$ cat config.mk
export PLATFORM = ihp-sg13g2
export DESIGN_NAME = pattern_scan_engine
export DESIGN_NICKNAME = d
export VERILOG_FILES = /design/src/rtl/pattern_scan_engine.sv
export SDC_FILE = /design/constraint.sdc
export NUM_CORES = 1
export LEC_CHECK = 0
export ABC_CLOCK_PERIOD_IN_PS = 3150
export BUFFER_PORTS_ARGS = -buffer_cell sg13g2_buf_2
export CAP_MARGIN = 20
export CORE_MARGIN = 22
export CORE_UTILIZATION = 55
export DETAILED_ROUTE_END_ITERATION = 10
export PLACE_DENSITY = 0.83
export SYNTH_ARGS = -nofsm -noshare
export SYNTH_HDL_FRONTEND = slang
export SYNTH_SLANG_ARGS = --single-unit
$ cat constraint.sdc
create_clock -name clk -period 3.15 [get_ports clk]
set_clock_uncertainty 0.2 [all_clocks]
set_input_delay 0.1575 -clock clk [delete_from_list [all_inputs] [get_ports clk]]
set_output_delay 0.1575 -clock clk [all_outputs]
set_load 0.01 [all_outputs]
$ cat src/rtl/pattern_scan_engine.sv
// Memory-port scanner: reads a 4-bit pattern, scans a byte window, and counts
// bytes containing that nibble at any bit offset, then writes the count back.
module pattern_scan_engine #(
  parameter int AW         = 8,
  parameter int DW         = 8,
  parameter int PAT_ADDR   = 6,
  parameter int CNT_ADDR   = 7,
  parameter int START_ADDR = 32,
  parameter int END_ADDR   = 95
) (
  input  logic          clk,
  input  logic          reset_n,
  input  logic          start,
  output logic [AW-1:0] mem_addr,
  output logic          mem_re,
  input  logic [DW-1:0] mem_rdata,
  output logic          mem_we,
  output logic [DW-1:0] mem_wdata,
  output logic          busy,
  output logic          done,
  output logic [7:0]    count
);

  localparam int N = END_ADDR - START_ADDR + 1;

  localparam logic [2:0] S_IDLE  = 3'd0;
  localparam logic [2:0] S_PAT   = 3'd1;
  localparam logic [2:0] S_PATW  = 3'd2;
  localparam logic [2:0] S_SCAN  = 3'd3;
  localparam logic [2:0] S_WRITE = 3'd4;
  localparam logic [2:0] S_DONE  = 3'd5;

  localparam logic [AW:0] END_EXT  = (AW+1)'(END_ADDR);
  localparam logic [AW:0] LAST_IDX = (AW+1)'(N - 1);

  // A byte counts once if the nibble appears at any of the DW-3 bit offsets.
  function automatic logic nibble_hit(input logic [DW-1:0] b, input logic [3:0] p);
    logic h;
    h = 1'b0;
    for (int i = 0; i <= DW - 4; i++) begin
      if (b[i +: 4] == p) begin
        h = 1'b1;
      end else begin
        h = h;
      end
    end
    return h;
  endfunction

  logic [2:0]  state;
  logic [3:0]  pattern;
  logic [AW:0] idx;
  logic        hit;
  logic [AW:0] addr_next;
  logic [7:0]  count_next;

  // Match evaluation and next sequential address for the scan pipeline.
  always_comb begin
    hit        = nibble_hit(mem_rdata, pattern);
    addr_next  = {1'b0, mem_addr} + (AW+1)'(1);
    count_next = count + {7'd0, hit};
  end

  // Control FSM; every memory-port output is registered.
  always_ff @(posedge clk) begin
    if (!reset_n) begin
      state     <= S_IDLE;
      mem_addr  <= '0;
      mem_re    <= 1'b0;
      mem_we    <= 1'b0;
      mem_wdata <= '0;
      busy      <= 1'b0;
      done      <= 1'b0;
      count     <= 8'd0;
      pattern   <= 4'd0;
      idx       <= '0;
    end else begin
      case (state)
        S_IDLE, S_DONE: begin
          mem_we <= 1'b0;
          if (start) begin
            state    <= S_PAT;
            count    <= 8'd0;
            done     <= 1'b0;
            busy     <= 1'b1;
            mem_addr <= AW'(PAT_ADDR);
            mem_re   <= 1'b1;
          end else begin
            mem_re <= 1'b0;
          end
        end
        S_PAT: begin
          state    <= S_PATW;
          mem_addr <= AW'(START_ADDR);
          mem_re   <= 1'b1;
        end
        S_PATW: begin
          // Only the low nibble of the pattern byte is meaningful.
          pattern  <= mem_rdata[3:0];
          idx      <= '0;
          state    <= S_SCAN;
          mem_addr <= addr_next[AW-1:0];
          mem_re   <= (addr_next <= END_EXT);
        end
        S_SCAN: begin
          count <= count_next;
          if (idx == LAST_IDX) begin
            state     <= S_WRITE;
            mem_re    <= 1'b0;
            mem_we    <= 1'b1;
            mem_addr  <= AW'(CNT_ADDR);
            mem_wdata <= DW'(count_next);
          end else begin
            idx      <= idx + (AW+1)'(1);
            mem_addr <= addr_next[AW-1:0];
            mem_re   <= (addr_next <= END_EXT);
          end
        end
        S_WRITE: begin
          state    <= S_DONE;
          mem_we   <= 1'b0;
          mem_re   <= 1'b0;
          mem_addr <= '0;
          busy     <= 1'b0;
          done     <= 1'b1;
        end
        default: begin
          state  <= S_IDLE;
          mem_re <= 1'b0;
          mem_we <= 1'b0;
          busy   <= 1'b0;
          done   <= 1'b0;
        end
      endcase
    end
  end

endmodule

# [Word-level counts from Yosys, hierarchy flattened]
# Index checks and enable logic that the tools add are counted.
[op_classes] mux=24 add_sub_neg=3 reduce_logical=14 bitwise=2 n_eq_ne=14 order_cmp=1
[op_table] cell="8-bit case mux with 5 select lines" n=1
[op_table] cell="8-bit two-way mux" n=3
[op_table] cell="4-bit == test" n=5
[op_table] cell="9-bit case mux with 2 select lines" n=1
[op_table] cell="8-bit case mux with 2 select lines" n=1
[op_table] cell="3-bit case mux with 5 select lines" n=1
[op_table] cell="2-bit AND reduction" n=7
[op_table] cell="1-bit two-way mux" n=10
[op_table] cell="8-bit by 1-bit adder with 9-bit output (second input constant)" n=1
[op_table] cell="9-bit by 1-bit adder with 9-bit output (second input constant)" n=1
[op_table] cell="9-bit by 6-bit == test with 1-bit output (second input constant)" n=1
[op_table] cell="9-bit by 7-bit <= comparator with 1-bit output (second input constant)" n=1
[op_table] cell="9-bit two-way mux" n=1
[op_table] cell="8-bit by 1-bit adder with 8-bit output" n=1
[op_table] cell="3-bit by 2-bit == test with 1-bit output (second input constant)" n=2
[op_table] cell="3-bit == test (second input constant)" n=2
[op_table] cell="3-bit two-way mux" n=2
[op_table] cell="2-bit != test (second input constant)" n=3
[op_table] cell="5-bit nonzero test" n=1
[op_table] cell="1-bit case mux with 2 select lines" n=2
[op_table] cell="1-bit case mux with 4 select lines" n=1
[op_table] cell="2-bit nonzero test" n=2
[op_table] cell="2-bit OR reduction" n=2
[op_table] cell="3-bit by 1-bit == test with 1-bit output (second input constant)" n=1
[op_table] cell="other kinds (4)" n=5
[totals] out_inout_bits=28 reg_bits=44 elab_cells=68 input_bits=11

# [Depth between registers and ports, before layout]
# Gate-level depths: netlist of the first run.
[depth] depth_word=8 mapped_depth=8 mapped_depth_nobuf=6

# [Worst setup path after synthesis of the first run]
# Ideal clock, no wire load.
[synth_timing] path_kind="register -> register" from="register pattern[3]" to="register mem_wdata[1]" setup_ns=0.121 required_time_ns=2.829 path_buffers=2 setup_slack_ns=1.651 period_less_slack_ns=1.499 stages_incl_launch_ff=9 arrival_ns=1.179 cell_sequence="dfrbpq_1 > buf_4 > xor2_1 > nor4_1 > nor3_1 > a21oi_1 > buf_2 > nor3_1 > nand3b_1"
[synth_between] elab_chain_len=7 word_cells_on_any_way=11 classes_between="1 x add/sub; 5 x eq/ne; 5 x mux"
[synth_rtl] element="from (decl)" line="51" source="logic [3:0] pattern;"
[synth_rtl] element="from (signal assigned)" line="99" source="pattern <= mem_rdata[3:0];"
[synth_rtl] element="4-bit == test" line="41" source="if (b[i +: 4] == p) begin"
[synth_rtl] element="1-bit two-way mux (4 in series)" line="41"
[synth_rtl] element="1-bit two-way mux *" line="41"
[synth_rtl] element="8-bit by 1-bit adder with 8-bit output *" line="61" source="count_next = count + {7'd0, hit};"
[synth_rtl] element="to (signal assigned)" line="112" source="mem_wdata <= DW'(count_next);"
[synth_rtl] element="to (decl)" line="18" source="output logic [DW-1:0] mem_wdata,"
# Every way passes the cells marked *; elsewhere a longest branch is shown, timed or not.
# A chain may end at the register's enable or synchronous reset.

# [Worst setup path in the final report of the first run]
[layout_timing] from="input mem_rdata[3]" to="register count[4]"
[layout_between] elab_chain_len=8 word_cells_on_any_way=11 classes_between="1 x add/sub; 4 x eq/ne; 6 x mux"
[layout_rtl] element="from (decl)" line="16" source="input logic [DW-1:0] mem_rdata,"
[layout_rtl] element="4-bit == test" line="41"
[layout_rtl] element="1-bit two-way mux (3 in series)" line="41"
[layout_rtl] element="1-bit two-way mux * (2 in series)" line="41"
[layout_rtl] element="8-bit by 1-bit adder with 8-bit output *" line="61"
[layout_rtl] element="8-bit case mux with 2 select lines *" line="78" source="case (state)"
[layout_rtl] element="to (signal assigned)" line="106" source="count <= count_next;"
[layout_rtl] element="to (decl)" line="21" source="output logic [7:0] count"
# Marked as above.

==> results of run 1 <==
## cell type report
class,count,area [um2]
Multi-Input combinational cell,264,2600
Sequential cell,44,2160
Tie cell,44,319
Fill cell,470,3120
Timing Repair Buffer,65,595
Clock inverter,4,21.8
Inverter,6,32.7
Clock buffer,9,131
## routing by layer
layer | track usage (%) | vias to the layer above | wire [um]
Metal5 | 0 | - | 0
Metal1 | - | 1356 | -
Metal3 | 10.2 | 54 | 4070
Metal4 | 0.218 | 0 | 370
Metal2 | 17.8 | 1128 | 4960
## timing repair
item,CTS,global route
hold endpoints to repair,7,0
setup buffers,0,0
hold buffers,6,0
## worst min-delay path by stage
| stage | cells after the start | to | start | slack, ns |
|---|---|---|---|---|
| 6_report | 2 | done | done | 0.11 |
| 5_1_grt | 1 | idx[8] | idx[8] | 0.13 |
| 4_1_cts | 2 | done | done | 0.10 |
| 3_5_place_dp | 2 | done | done | 0.09 |
| 3_3_place_gp | 2 | done | done | 0.09 |
| 2_1_floorplan | 2 | pattern[0] | mem_rdata[0] | 0.06 |
## logic make-up after synthesis
family          after synthesis
xor+xnor                     29
compound gates               68
buf+inv                      27
other cells                   1
mux                           6
simple gates                161
flops                        44
## flip-flops by register name, indices dropped and copies added, names as in the netlist
signal	cells
idx	9
state	3
mem_addr	8
mem_wdata	8
count	8
pattern	4
busy	1
done	1
mem_re	1
mem_we	1
## cells in the mapped netlist, drive strengths merged
library cell and number:
a21o 4, a21oi 27, a221oi 2, a22oi 7, and2 7, and3 3, and4 4, buf 21
dfrbpq 44, inv 6, mux2 6, nand2 39, nand2b 6, nand3 12, nand3b 3, nand4 3
nor2 35, nor2b 6, nor3 22, nor4 14, o21ai 28, or2 6, or3 1, tiehi 1
xnor2 5, xor2 24
## stage by stage
| stage | utilization (%) | instance area [um2] | cells |
|---|---|---|---|
| 3_5_place_dp | 62.4 | 5610 | 417 |
| 5_1_grt | 65.2 | 5860 | 436 |
| 2_1_floorplan | - | 5320 | 379 |
| 3_3_place_gp | 62.4 | 5610 | 417 |
| 6_report | 65.2 | 5860 | 436 |
| 4_1_cts | 65.2 | 5860 | 436 |
## worst max-delay path, cell delays in order
cell           delay (ns)
dlygate4sd3_1        0.34
buf_2                0.11
xor2_1               0.12
nor4_1               0.05
nor3_1               0.32
a21oi_1              0.31
buf_1                0.20
nor2b_1              0.11
o21ai_1              0.10
## power by group
group	switching (uW)	internal (uW)
Clock	123	109
Sequential	12.3	772
Combinational	70.2	46.1
==> metrics.md, run 1 <==
| Metric | Value |
|---|---|
| Outcome | complete, no violations |
| WP data required | 3.04 ns |
| Global-route wire length before repair | 15.2 mm |
| DR WL/cell | 21.6 um |
| Reg2Reg Depth | 7 |
| Synth cell types | 30 |
| Pwr dens | 193 nW/um2 |
| Fin crit period | 1.93 ns |
| RSZ-0062 raised after global routing | false |
| Nets | 445 |
| Setup TNS | 0 ns |
| Final Setup Violations | 0 |
| Register area share after synthesis | 43.1% |
| RePlAce Congestion | 0.504 |
| Max-slew violations | 0 |
| Crit end category | flip-flop |
| Cts bufs inserted | 9 |
| Max Cap Violations | 0 |
| Flop-to-flop setup slack | 1.26 ns |
| Initial Util | 55.7% |
| Max-fanout violation count | 0 |
| Worst r2r dst | count[4] |
| Startpoint Class | primary input |
| CP Capture Point | count[4] |
| Synth warnings | 1 |
| Hold slack final | 0.105 ns |
| Clock Root Buffer | buf_4 |
| Final cycle utilization of the critical path | 61.2% |
| Clk Latency, worst-skew pair | 0.23 ns |
| Compound-cell area share of the yosys netlist | 13.1% |
| Slew @ Worst Pin | 0.454 ns |
| Worst slew margin | 81.9% |
| Largest net degree at the start of global routing | 9 |
| Width of the chip | 139 um |
| Synth area leader | dfrbpq_1 |
| Die Ht | 139 um |
| Die ar. | 19400 um2 |
| Vias | 2538 |
| Post-synthesis cell count | 336 |
| Drt pass-1 iters | 5 |
| Tap cells | 0 |
| Core area | 8980 um2 |
| Simple-Gate Fraction of Synth Area | 28.3% |
| Leak pwr | 0.218 uW |
| Vias/cell | 5.82 |
| Reg-to-Reg Start | pattern[2] |
| Cell Area, Synth | 5010 um2 |
| CTS tree | done |
| Port-buffer cells | 38 |
| Post-synthesis xor/xnor area fraction | 8.41% |
| Worst setup margin | 1.22 ns |
| Final hold viol count | 0 |
| Clock Path Buffers | 2 |
| Min-delay worst type | reg -> reg |
| Main combinational cell family by area after synthesis | simple AND/OR/NAND/NOR gates |
| Largest cells by area after synthesis | dfrbpq_1 43%, xor2_1 7.0%, nand2_1 5.5%, nor2_1 5.1%, o21ai_1 5.1% |
| Maximum clock rate | 519 MHz |
| Area delta synth->final | 17.0% |
| CTS H-tree lvls | 3 |
| Critical Path AT | 1.82 ns |
| N_diodes | 0 |
| Row cnt | 25 |
| Final Total Pwr | 1130 uW |
| Post-CTS Resized | 0 |
| VDD IR max | 2.21 mV |
| Number of global-route vias before repair | 2563 |
| CTS Sinks | 44 |
| Mux contribution to synthesized area | 2.17% |
| Iter 0 DRT Violations | 222 |
| CP startpoint | mem_rdata[3] |
| GRT Overall Usage | 6.80% |
| Flop and latch count out of synthesis | 44 |
| Antenna viol nets, final | 0 |
| GR Overflow Total | 0 |
| Most frequent cells in the layout | 44 x dfrbpq_1, 44 x tiehi, 38 x nand2_1, 38 x buf_2, 35 x nor2_1 |
| Area share of the largest cell type after synthesis | 43.1% |
| Top Ports | 39 |
| Crit Path Class | in -> reg |
| HPWL after DPL | 7.26 mm |
| Share of post-route cells with drive strength above 1 | 11.2% |
| Initial antenna violation count | 0 |
| Routed wire length | 9.40 mm |
| CTS clk-pin slew, worst paths | 0.04 ns |
| Post-Place Worst Slack | 1.31 ns |
| Crit path max fanout | 8 |
| Synthesized area per cell | 14.9 um2 |
| DRC | 0 |
No activity file was read; power rests on OpenSTA's default activity.
==> run 2, diff against run 1 <==
ABC_CLOCK_PERIOD_IN_PS = 2000   (was 3150)
clock period = 2 ns   (was 3.15 ns; I/O delays follow)
==> run 2 against run 1 <==
Net effect:
- core utilization up 0.59 points
- register-to-register slack worse by 1.0 ns
- combinational power up 59%
- non-clock buffer count up 7
- via count about the same
- wire length up 1.5%
- clock power up 64%
- setup slack worse by 0.98 ns
==> metrics.md, run 2 (same netlist as run 1, synthesis figures left out) <==
| Metric | Value |
|---|---|
| Share of post-route cells with drive strength above 1 | 11.3% (was 11.2%) |
| Clock Root Buffer | buf_4 (unchanged) |
| Pwr dens | 304 nW/um2 (was 193 nW/um2) |
| Post-CTS setup buffer count | 0 (unchanged) |
| Nets | 452 (was 445) |
| Final Cell Area | 5910 um2 (was 5860 um2) |
| Min-delay worst type | reg -> reg (unchanged) |
| Die Ht | 139 um (unchanged) |
| Outcome | complete, no violations (unchanged) |
| Leak pwr | 0.213 uW (was 0.218 uW) |
| Startpoint Class | primary input (unchanged) |
| Routed wire length | 9.55 mm (was 9.40 mm) |
| Reg-to-Reg Start | idx[4] (was pattern[2]) |
| CP top delay family | buffers and inverters (unchanged) |
| Setup TNS | 0 ns (unchanged) |
| Core area | 8980 um2 (unchanged) |
| Crit Path Class | in -> reg (unchanged) |
| CTS tree | done (unchanged) |
| Global-route wire length before repair | 15.4 mm (was 15.2 mm) |
| Worst r2r dst | mem_wdata[6] (was count[4]) |
| Drt pass-1 iters | 5 (unchanged) |
| Maximum clock rate | 568 MHz |
| WP data required | 1.88 ns (was 3.04 ns) |
| RePlAce Congestion | 0.500 (was 0.504) |
| RSZ-0062 raised after global routing | false (unchanged) |
| CTS H-tree lvls | 3 (unchanged) |
| Hold_buf cts | 6 (unchanged) |
| Max reg flops | 9 (unchanged) |
| Max Cap Violations | 0 (unchanged) |
| Largest net degree at the start of global routing | 9 (unchanged) |
| Max-slew violations | 0 (unchanged) |
| Critical path buffer and inverter count | 3 (unchanged) |
| Tap cells | 0 (unchanged) |
| Flop-to-flop setup slack | 0.25 ns (was 1.26 ns) |
| Worst path most repeated cell | nor4_1 |
| CP peak stage delay | 0.36 ns (was 0.34 ns) |
| Width of the chip | 139 um (unchanged) |
| Clock Path Buffers | 2 (unchanged) |
| Initial antenna violation count | 0 (unchanged) |
| Crit end category | flip-flop (unchanged) |
| Worst hold endpoint | mem_wdata[0] (was done) |
| Post-CTS Resized | 0 (unchanged) |
| Cts bufs inserted | 9 (unchanged) |
| HPWL after DPL | 7.32 mm (was 7.26 mm) |
| Placed Area | 5660 um2 (was 5610 um2) |
| GR Overflow Total | 0 (unchanged) |
| CP max stage cell | dlygate4sd3_1 (unchanged) |
| Antenna viol nets, final | 0 (unchanged) |
| VDD IR max | 2.57 mV (was 2.21 mV) |
| Final hold viol count | 0 (unchanged) |
| Die ar. | 19400 um2 (unchanged) |
| Iter 0 DRT Violations | 163 (was 222) |
| Final cycle utilization of the critical path | 88.0% |
| Reg2Reg Depth | 7 (unchanged) |
| Number of global-route vias before repair | 2564 (was 2563) |
| Vias/cell | 5.72 (was 5.82) |
| Top Ports | 39 (unchanged) |
| Crit path cell chain | dlygate4sd3_1 > buf_2 > xor2_1 > nor4_1 > nor2_1 > a21oi_1 > buf_1 > nor3_1 > nor4_1 (was dlygate4sd3_1 > buf_2 > xor2_1 > nor4_1 > nor3_1 > a21oi_1 > buf_1 > nor2b_1 > o21ai_1) |
| Crit path max fanout | 6 (was 8) |
| Area delta synth->final | 18.1% (was 17.0%) |
| DR WL/cell | 21.6 um (about the same) |
| N_diodes | 0 (unchanged) |
| Row cnt | 25 (unchanged) |
| Hold_sp | mem_wdata[0] (was done) |
| Vias | 2536 (was 2538) |
| Worst slew margin | 83.3% (was 81.9%) |
| GRT Overall Usage | 6.89% (was 6.80%) |
| CTS clk-pin slew, worst paths | 0.05 ns (was 0.04 ns) |
| DRC | 0 (unchanged) |
| Slew @ Worst Pin | 0.420 ns (was 0.454 ns) |
| CTS Sinks | 44 (unchanged) |
| Max-fanout violation count | 0 (unchanged) |
| Fin crit period | 1.76 ns |
| Hold path depth | 2 (unchanged) |
| Initial Util | 55.7% (unchanged) |
| Critical Path AT | 1.64 ns (was 1.82 ns) |
| Clk Latency, worst-skew pair | 0.23 ns (about the same) |
| Most flops, register | idx (unchanged) |
| Most frequent cells in the layout | 44 x dfrbpq_1, 44 x tiehi, 39 x buf_2 (was 44 x dfrbpq_1, 44 x tiehi, 38 x nand2_1, 38 x buf_2, 35 x nor2_1) |
| Final Setup Violations | 0 (unchanged) |
| Port-buffer cells | 38 (unchanged) |
-- run 2: cell types whose count changed in the layout (fill, tap and decap cells not counted), sizes merged --
cell	delta
buf	+7
-- run 2: how the worst max path moves through the flow --
stage,from,to,slack (ns),cells after the start
floorplan,pattern[3],mem_wdata[1],0.50,8
global placement,pattern[1],mem_wdata[3],0.35,7
detailed placement,idx[0],mem_wdata[6],0.32,7
CTS,mem_rdata[3],mem_wdata[3],0.25,9
global route,idx[0],mem_wdata[6],0.08,7
finish,mem_rdata[3],mem_wdata[3],0.24,9
-- run 2: routing by layer --
layer / wire length [um] / vias to the layer above / track usage (%) / share of wire [%]
Metal1: - / 1368 / - / -
Metal2: 5150 / 1127 / 18.3 / 54
Metal3: 4120 / 41 / 10.2 / 43
Metal4: 274 / 0 / 0 / 2.9
Metal5: 0 / - / 0 / 0
-- run 2: tightest hold or removal path: stages, from the launching register on --
cell and delay, ns:
dfrbpq_1 0.18, nand3_1 0.04, o21ai_1 0.04
-- run 2: metrics by stage --
stage / setup WS [ns] / power [uW] / hold WS (ns) / utilization (%) / instances
floorplan: 0.501 / 1380 / 0.00576 / - / 379
global placement: 0.355 / 1420 / 0.0820 / 63.0 / 424
detailed placement: 0.317 / 1430 / 0.0848 / 63.0 / 424
CTS: 0.249 / 1810 / 0.0982 / 65.8 / 443
global route: 0.0791 / 1870 / 0.124 / 65.8 / 443
finish: 0.239 / 1800 / 0.0930 / 65.8 / 443
-- run 2: final cells by class --
cell class              count  area (um2)
clock buffers               9         131
clock inverters             4        21.8
fillers                   482        3070
inverters                   6        32.7
multi-input cells         264        2600
flip-flops and latches     44        2160
tie cells                  44         319
repair buffers             72         648
-- run 2: power breakdown --
| part | internal [uW] | total (uW) | switching, uW |
|---|---|---|---|
| combinational | 74.0 | 185 | 111 |
| clock | 172 | 380 | 208 |
| sequential | 1220 | 1230 | 19.0 |
==> run 3, diff against run 2 <==
HOLD_SLACK_MARGIN = 0.15   (was not set)
==> run 3 against run 2 <==
Net effect:
- power is 0.63% higher
- fmax is 3.2% lower
- via count is 3.1% higher
- core utilization is 2.2 points higher
- cell count is 2.7% higher
- first-iteration DRC count is 20% higher
- wire length is 2.6% higher
- critical endpoint is now pattern[0]
- largest power group unchanged
==> metrics.md, run 3 (same netlist as run 1, synthesis figures left out) <==
| Metric | Value |
|---|---|
| Outcome | complete, no violations (unchanged) |
| Final Setup Violations | 0 (unchanged) |
| Clock Root Buffer | buf_4 (unchanged) |
| Leak pwr | 0.206 uW (was 0.213 uW) |
| Nets | 464 (was 452) |
| Max-slew violations | 0 (unchanged) |
| Share of post-route cells with drive strength above 1 | 11.0% (was 11.3%) |
| Maximum clock rate | 550 MHz (was 568 MHz) |
| Worst slew margin | 83.7% (was 83.3%) |
| Largest net degree at the start of global routing | 9 (unchanged) |
| Vias/cell | 5.75 (was 5.72) |
| Initial Util | 55.7% (unchanged) |
| N_diodes | 0 (unchanged) |
| Clock Path Buffers | 2 (unchanged) |
| Max-fanout violation count | 0 (unchanged) |
| Most frequent cells in the layout | 44 x dfrbpq_1, 44 x tiehi, 39 x buf_2 (unchanged) |
| Final design utilization | 68.0% (was 65.8%) |
| Min-delay worst type | reg -> reg (unchanged) |
| Initial antenna violation count | 0 (unchanged) |
| Drt pass-1 iters | 5 (unchanged) |
| Cts bufs inserted | 9 (unchanged) |
| Width of the chip | 139 um (unchanged) |
| Crit Path Class | reg -> reg (was in -> reg) |
| Final cycle utilization of the critical path | 91.0% (was 88.0%) |
| Die ar. | 19400 um2 (unchanged) |
| Core area | 8980 um2 (unchanged) |
| Vias | 2614 (was 2536) |
| Clk Latency, worst-skew pair | 0.23 ns (about the same) |
| HPWL after DPL | 7.32 mm (unchanged) |
| Antenna viol nets, final | 0 (unchanged) |
| Fin crit period | 1.82 ns (was 1.76 ns) |
| Most flops, register | idx (unchanged) |
| Critical Path AT | 1.73 ns (was 1.64 ns) |
| RSZ-0062 raised after global routing | false (unchanged) |
| VDD IR max | 3.27 mV (was 2.57 mV) |
| Tap cells | 0 (unchanged) |
| CTS Sinks | 44 (unchanged) |
| CTS tree | done (unchanged) |
| CTS clk-pin slew, worst paths | 0.05 ns (about the same) |
| CTS H-tree lvls | 3 (unchanged) |
| Row cnt | 25 (unchanged) |
| Top Ports | 39 (unchanged) |
| Max reg flops | 9 (unchanged) |
| Crit path max fanout | 8 (was 6) |
| Hold slack final | 0.146 ns (was 0.0930 ns) |
| DRC | 0 (unchanged) |
| WP data required | 1.91 ns (was 1.88 ns) |
| Slew @ Worst Pin | 0.410 ns (was 0.420 ns) |
| GR Overflow Total | 0 (unchanged) |
| Startpoint Class | flip-flop (was primary input) |
| Hold path depth | 2 (unchanged) |
| Routed wire length | 9.80 mm (was 9.55 mm) |
| Reg2Reg Depth | 7 (unchanged) |
| GRT Overall Usage | 7.09% (was 6.89%) |
| Die Ht | 139 um (unchanged) |
| Port-buffer cells | 38 (unchanged) |
| Post-CTS Resized | 0 (unchanged) |
| Area delta synth->final | 22.0% (was 18.1%) |
| Global-route wire length before repair | 15.9 mm (was 15.4 mm) |
| Setup TNS | 0 ns (unchanged) |
| Final hold viol count | 0 (unchanged) |
| DR WL/cell | 21.5 um (was 21.6 um) |
| Pwr dens | 297 nW/um2 (was 304 nW/um2) |
| Iter 0 DRT Violations | 195 (was 163) |
| Max Cap Violations | 0 (unchanged) |
| RePlAce Congestion | 0.500 (unchanged) |
| Crit end category | flip-flop (unchanged) |
| Number of global-route vias before repair | 2650 (was 2564) |
## run 3: final cells by class
type	count	area, um2
fill	463	2870
multi-input combinational	264	2600
sequential	44	2160
timing repair buffer	84	844
tie	44	319
clock buffer	9	131
inverter	6	32.7
clock inverter	4	21.8
## run 3: repair_timing
action / in CTS / in global routing
hold buffers: 18 / 0
endpoints found under the hold margin: 29 / 0
setup buffers: 0 / 0
## run 3: worst max-delay path, cell delays in order (launching register included)
cell	delay, ns
dfrbpq_1	0.21
buf_1	0.16
nand2b_1	0.24
buf_1	0.18
nor2_1	0.18
nand2_1	0.10
a21oi_1	0.07
dlygate4sd3_1	0.37
## run 3: through the flow
stage	setup slack (ns)	total power [uW]	instance area, um2	cells
after floorplan	0.501	1380	5320	379
after global placement	0.355	1420	5660	424
after detailed placement	0.317	1430	5660	424
after CTS	0.212	1820	6110	455
after global routing	0.0597	1880	6110	455
final	0.181	1810	6110	455
## run 3: power by group
part / switching, uW / internal, uW
clock: 210 / 172
sequential: 19.0 / 1220
combinational: 113 / 81.8
total: 342 / 1470
## run 3: final timing paths
kind | start | slack [ns] | end
max reg2reg | state[1] | 0.18 | pattern[0]
min reg2reg | mem_wdata[1] | 0.15 | mem_wdata[1]
min | mem_wdata[1] | 0.15 | mem_wdata[1]
max | state[1] | 0.18 | pattern[0]
## run 3: metal layers
layer	track usage (%)	wire [um]
Metal5	0	0
Metal4	0	295
Metal3	10.4	4250
Metal2	19.0	5260
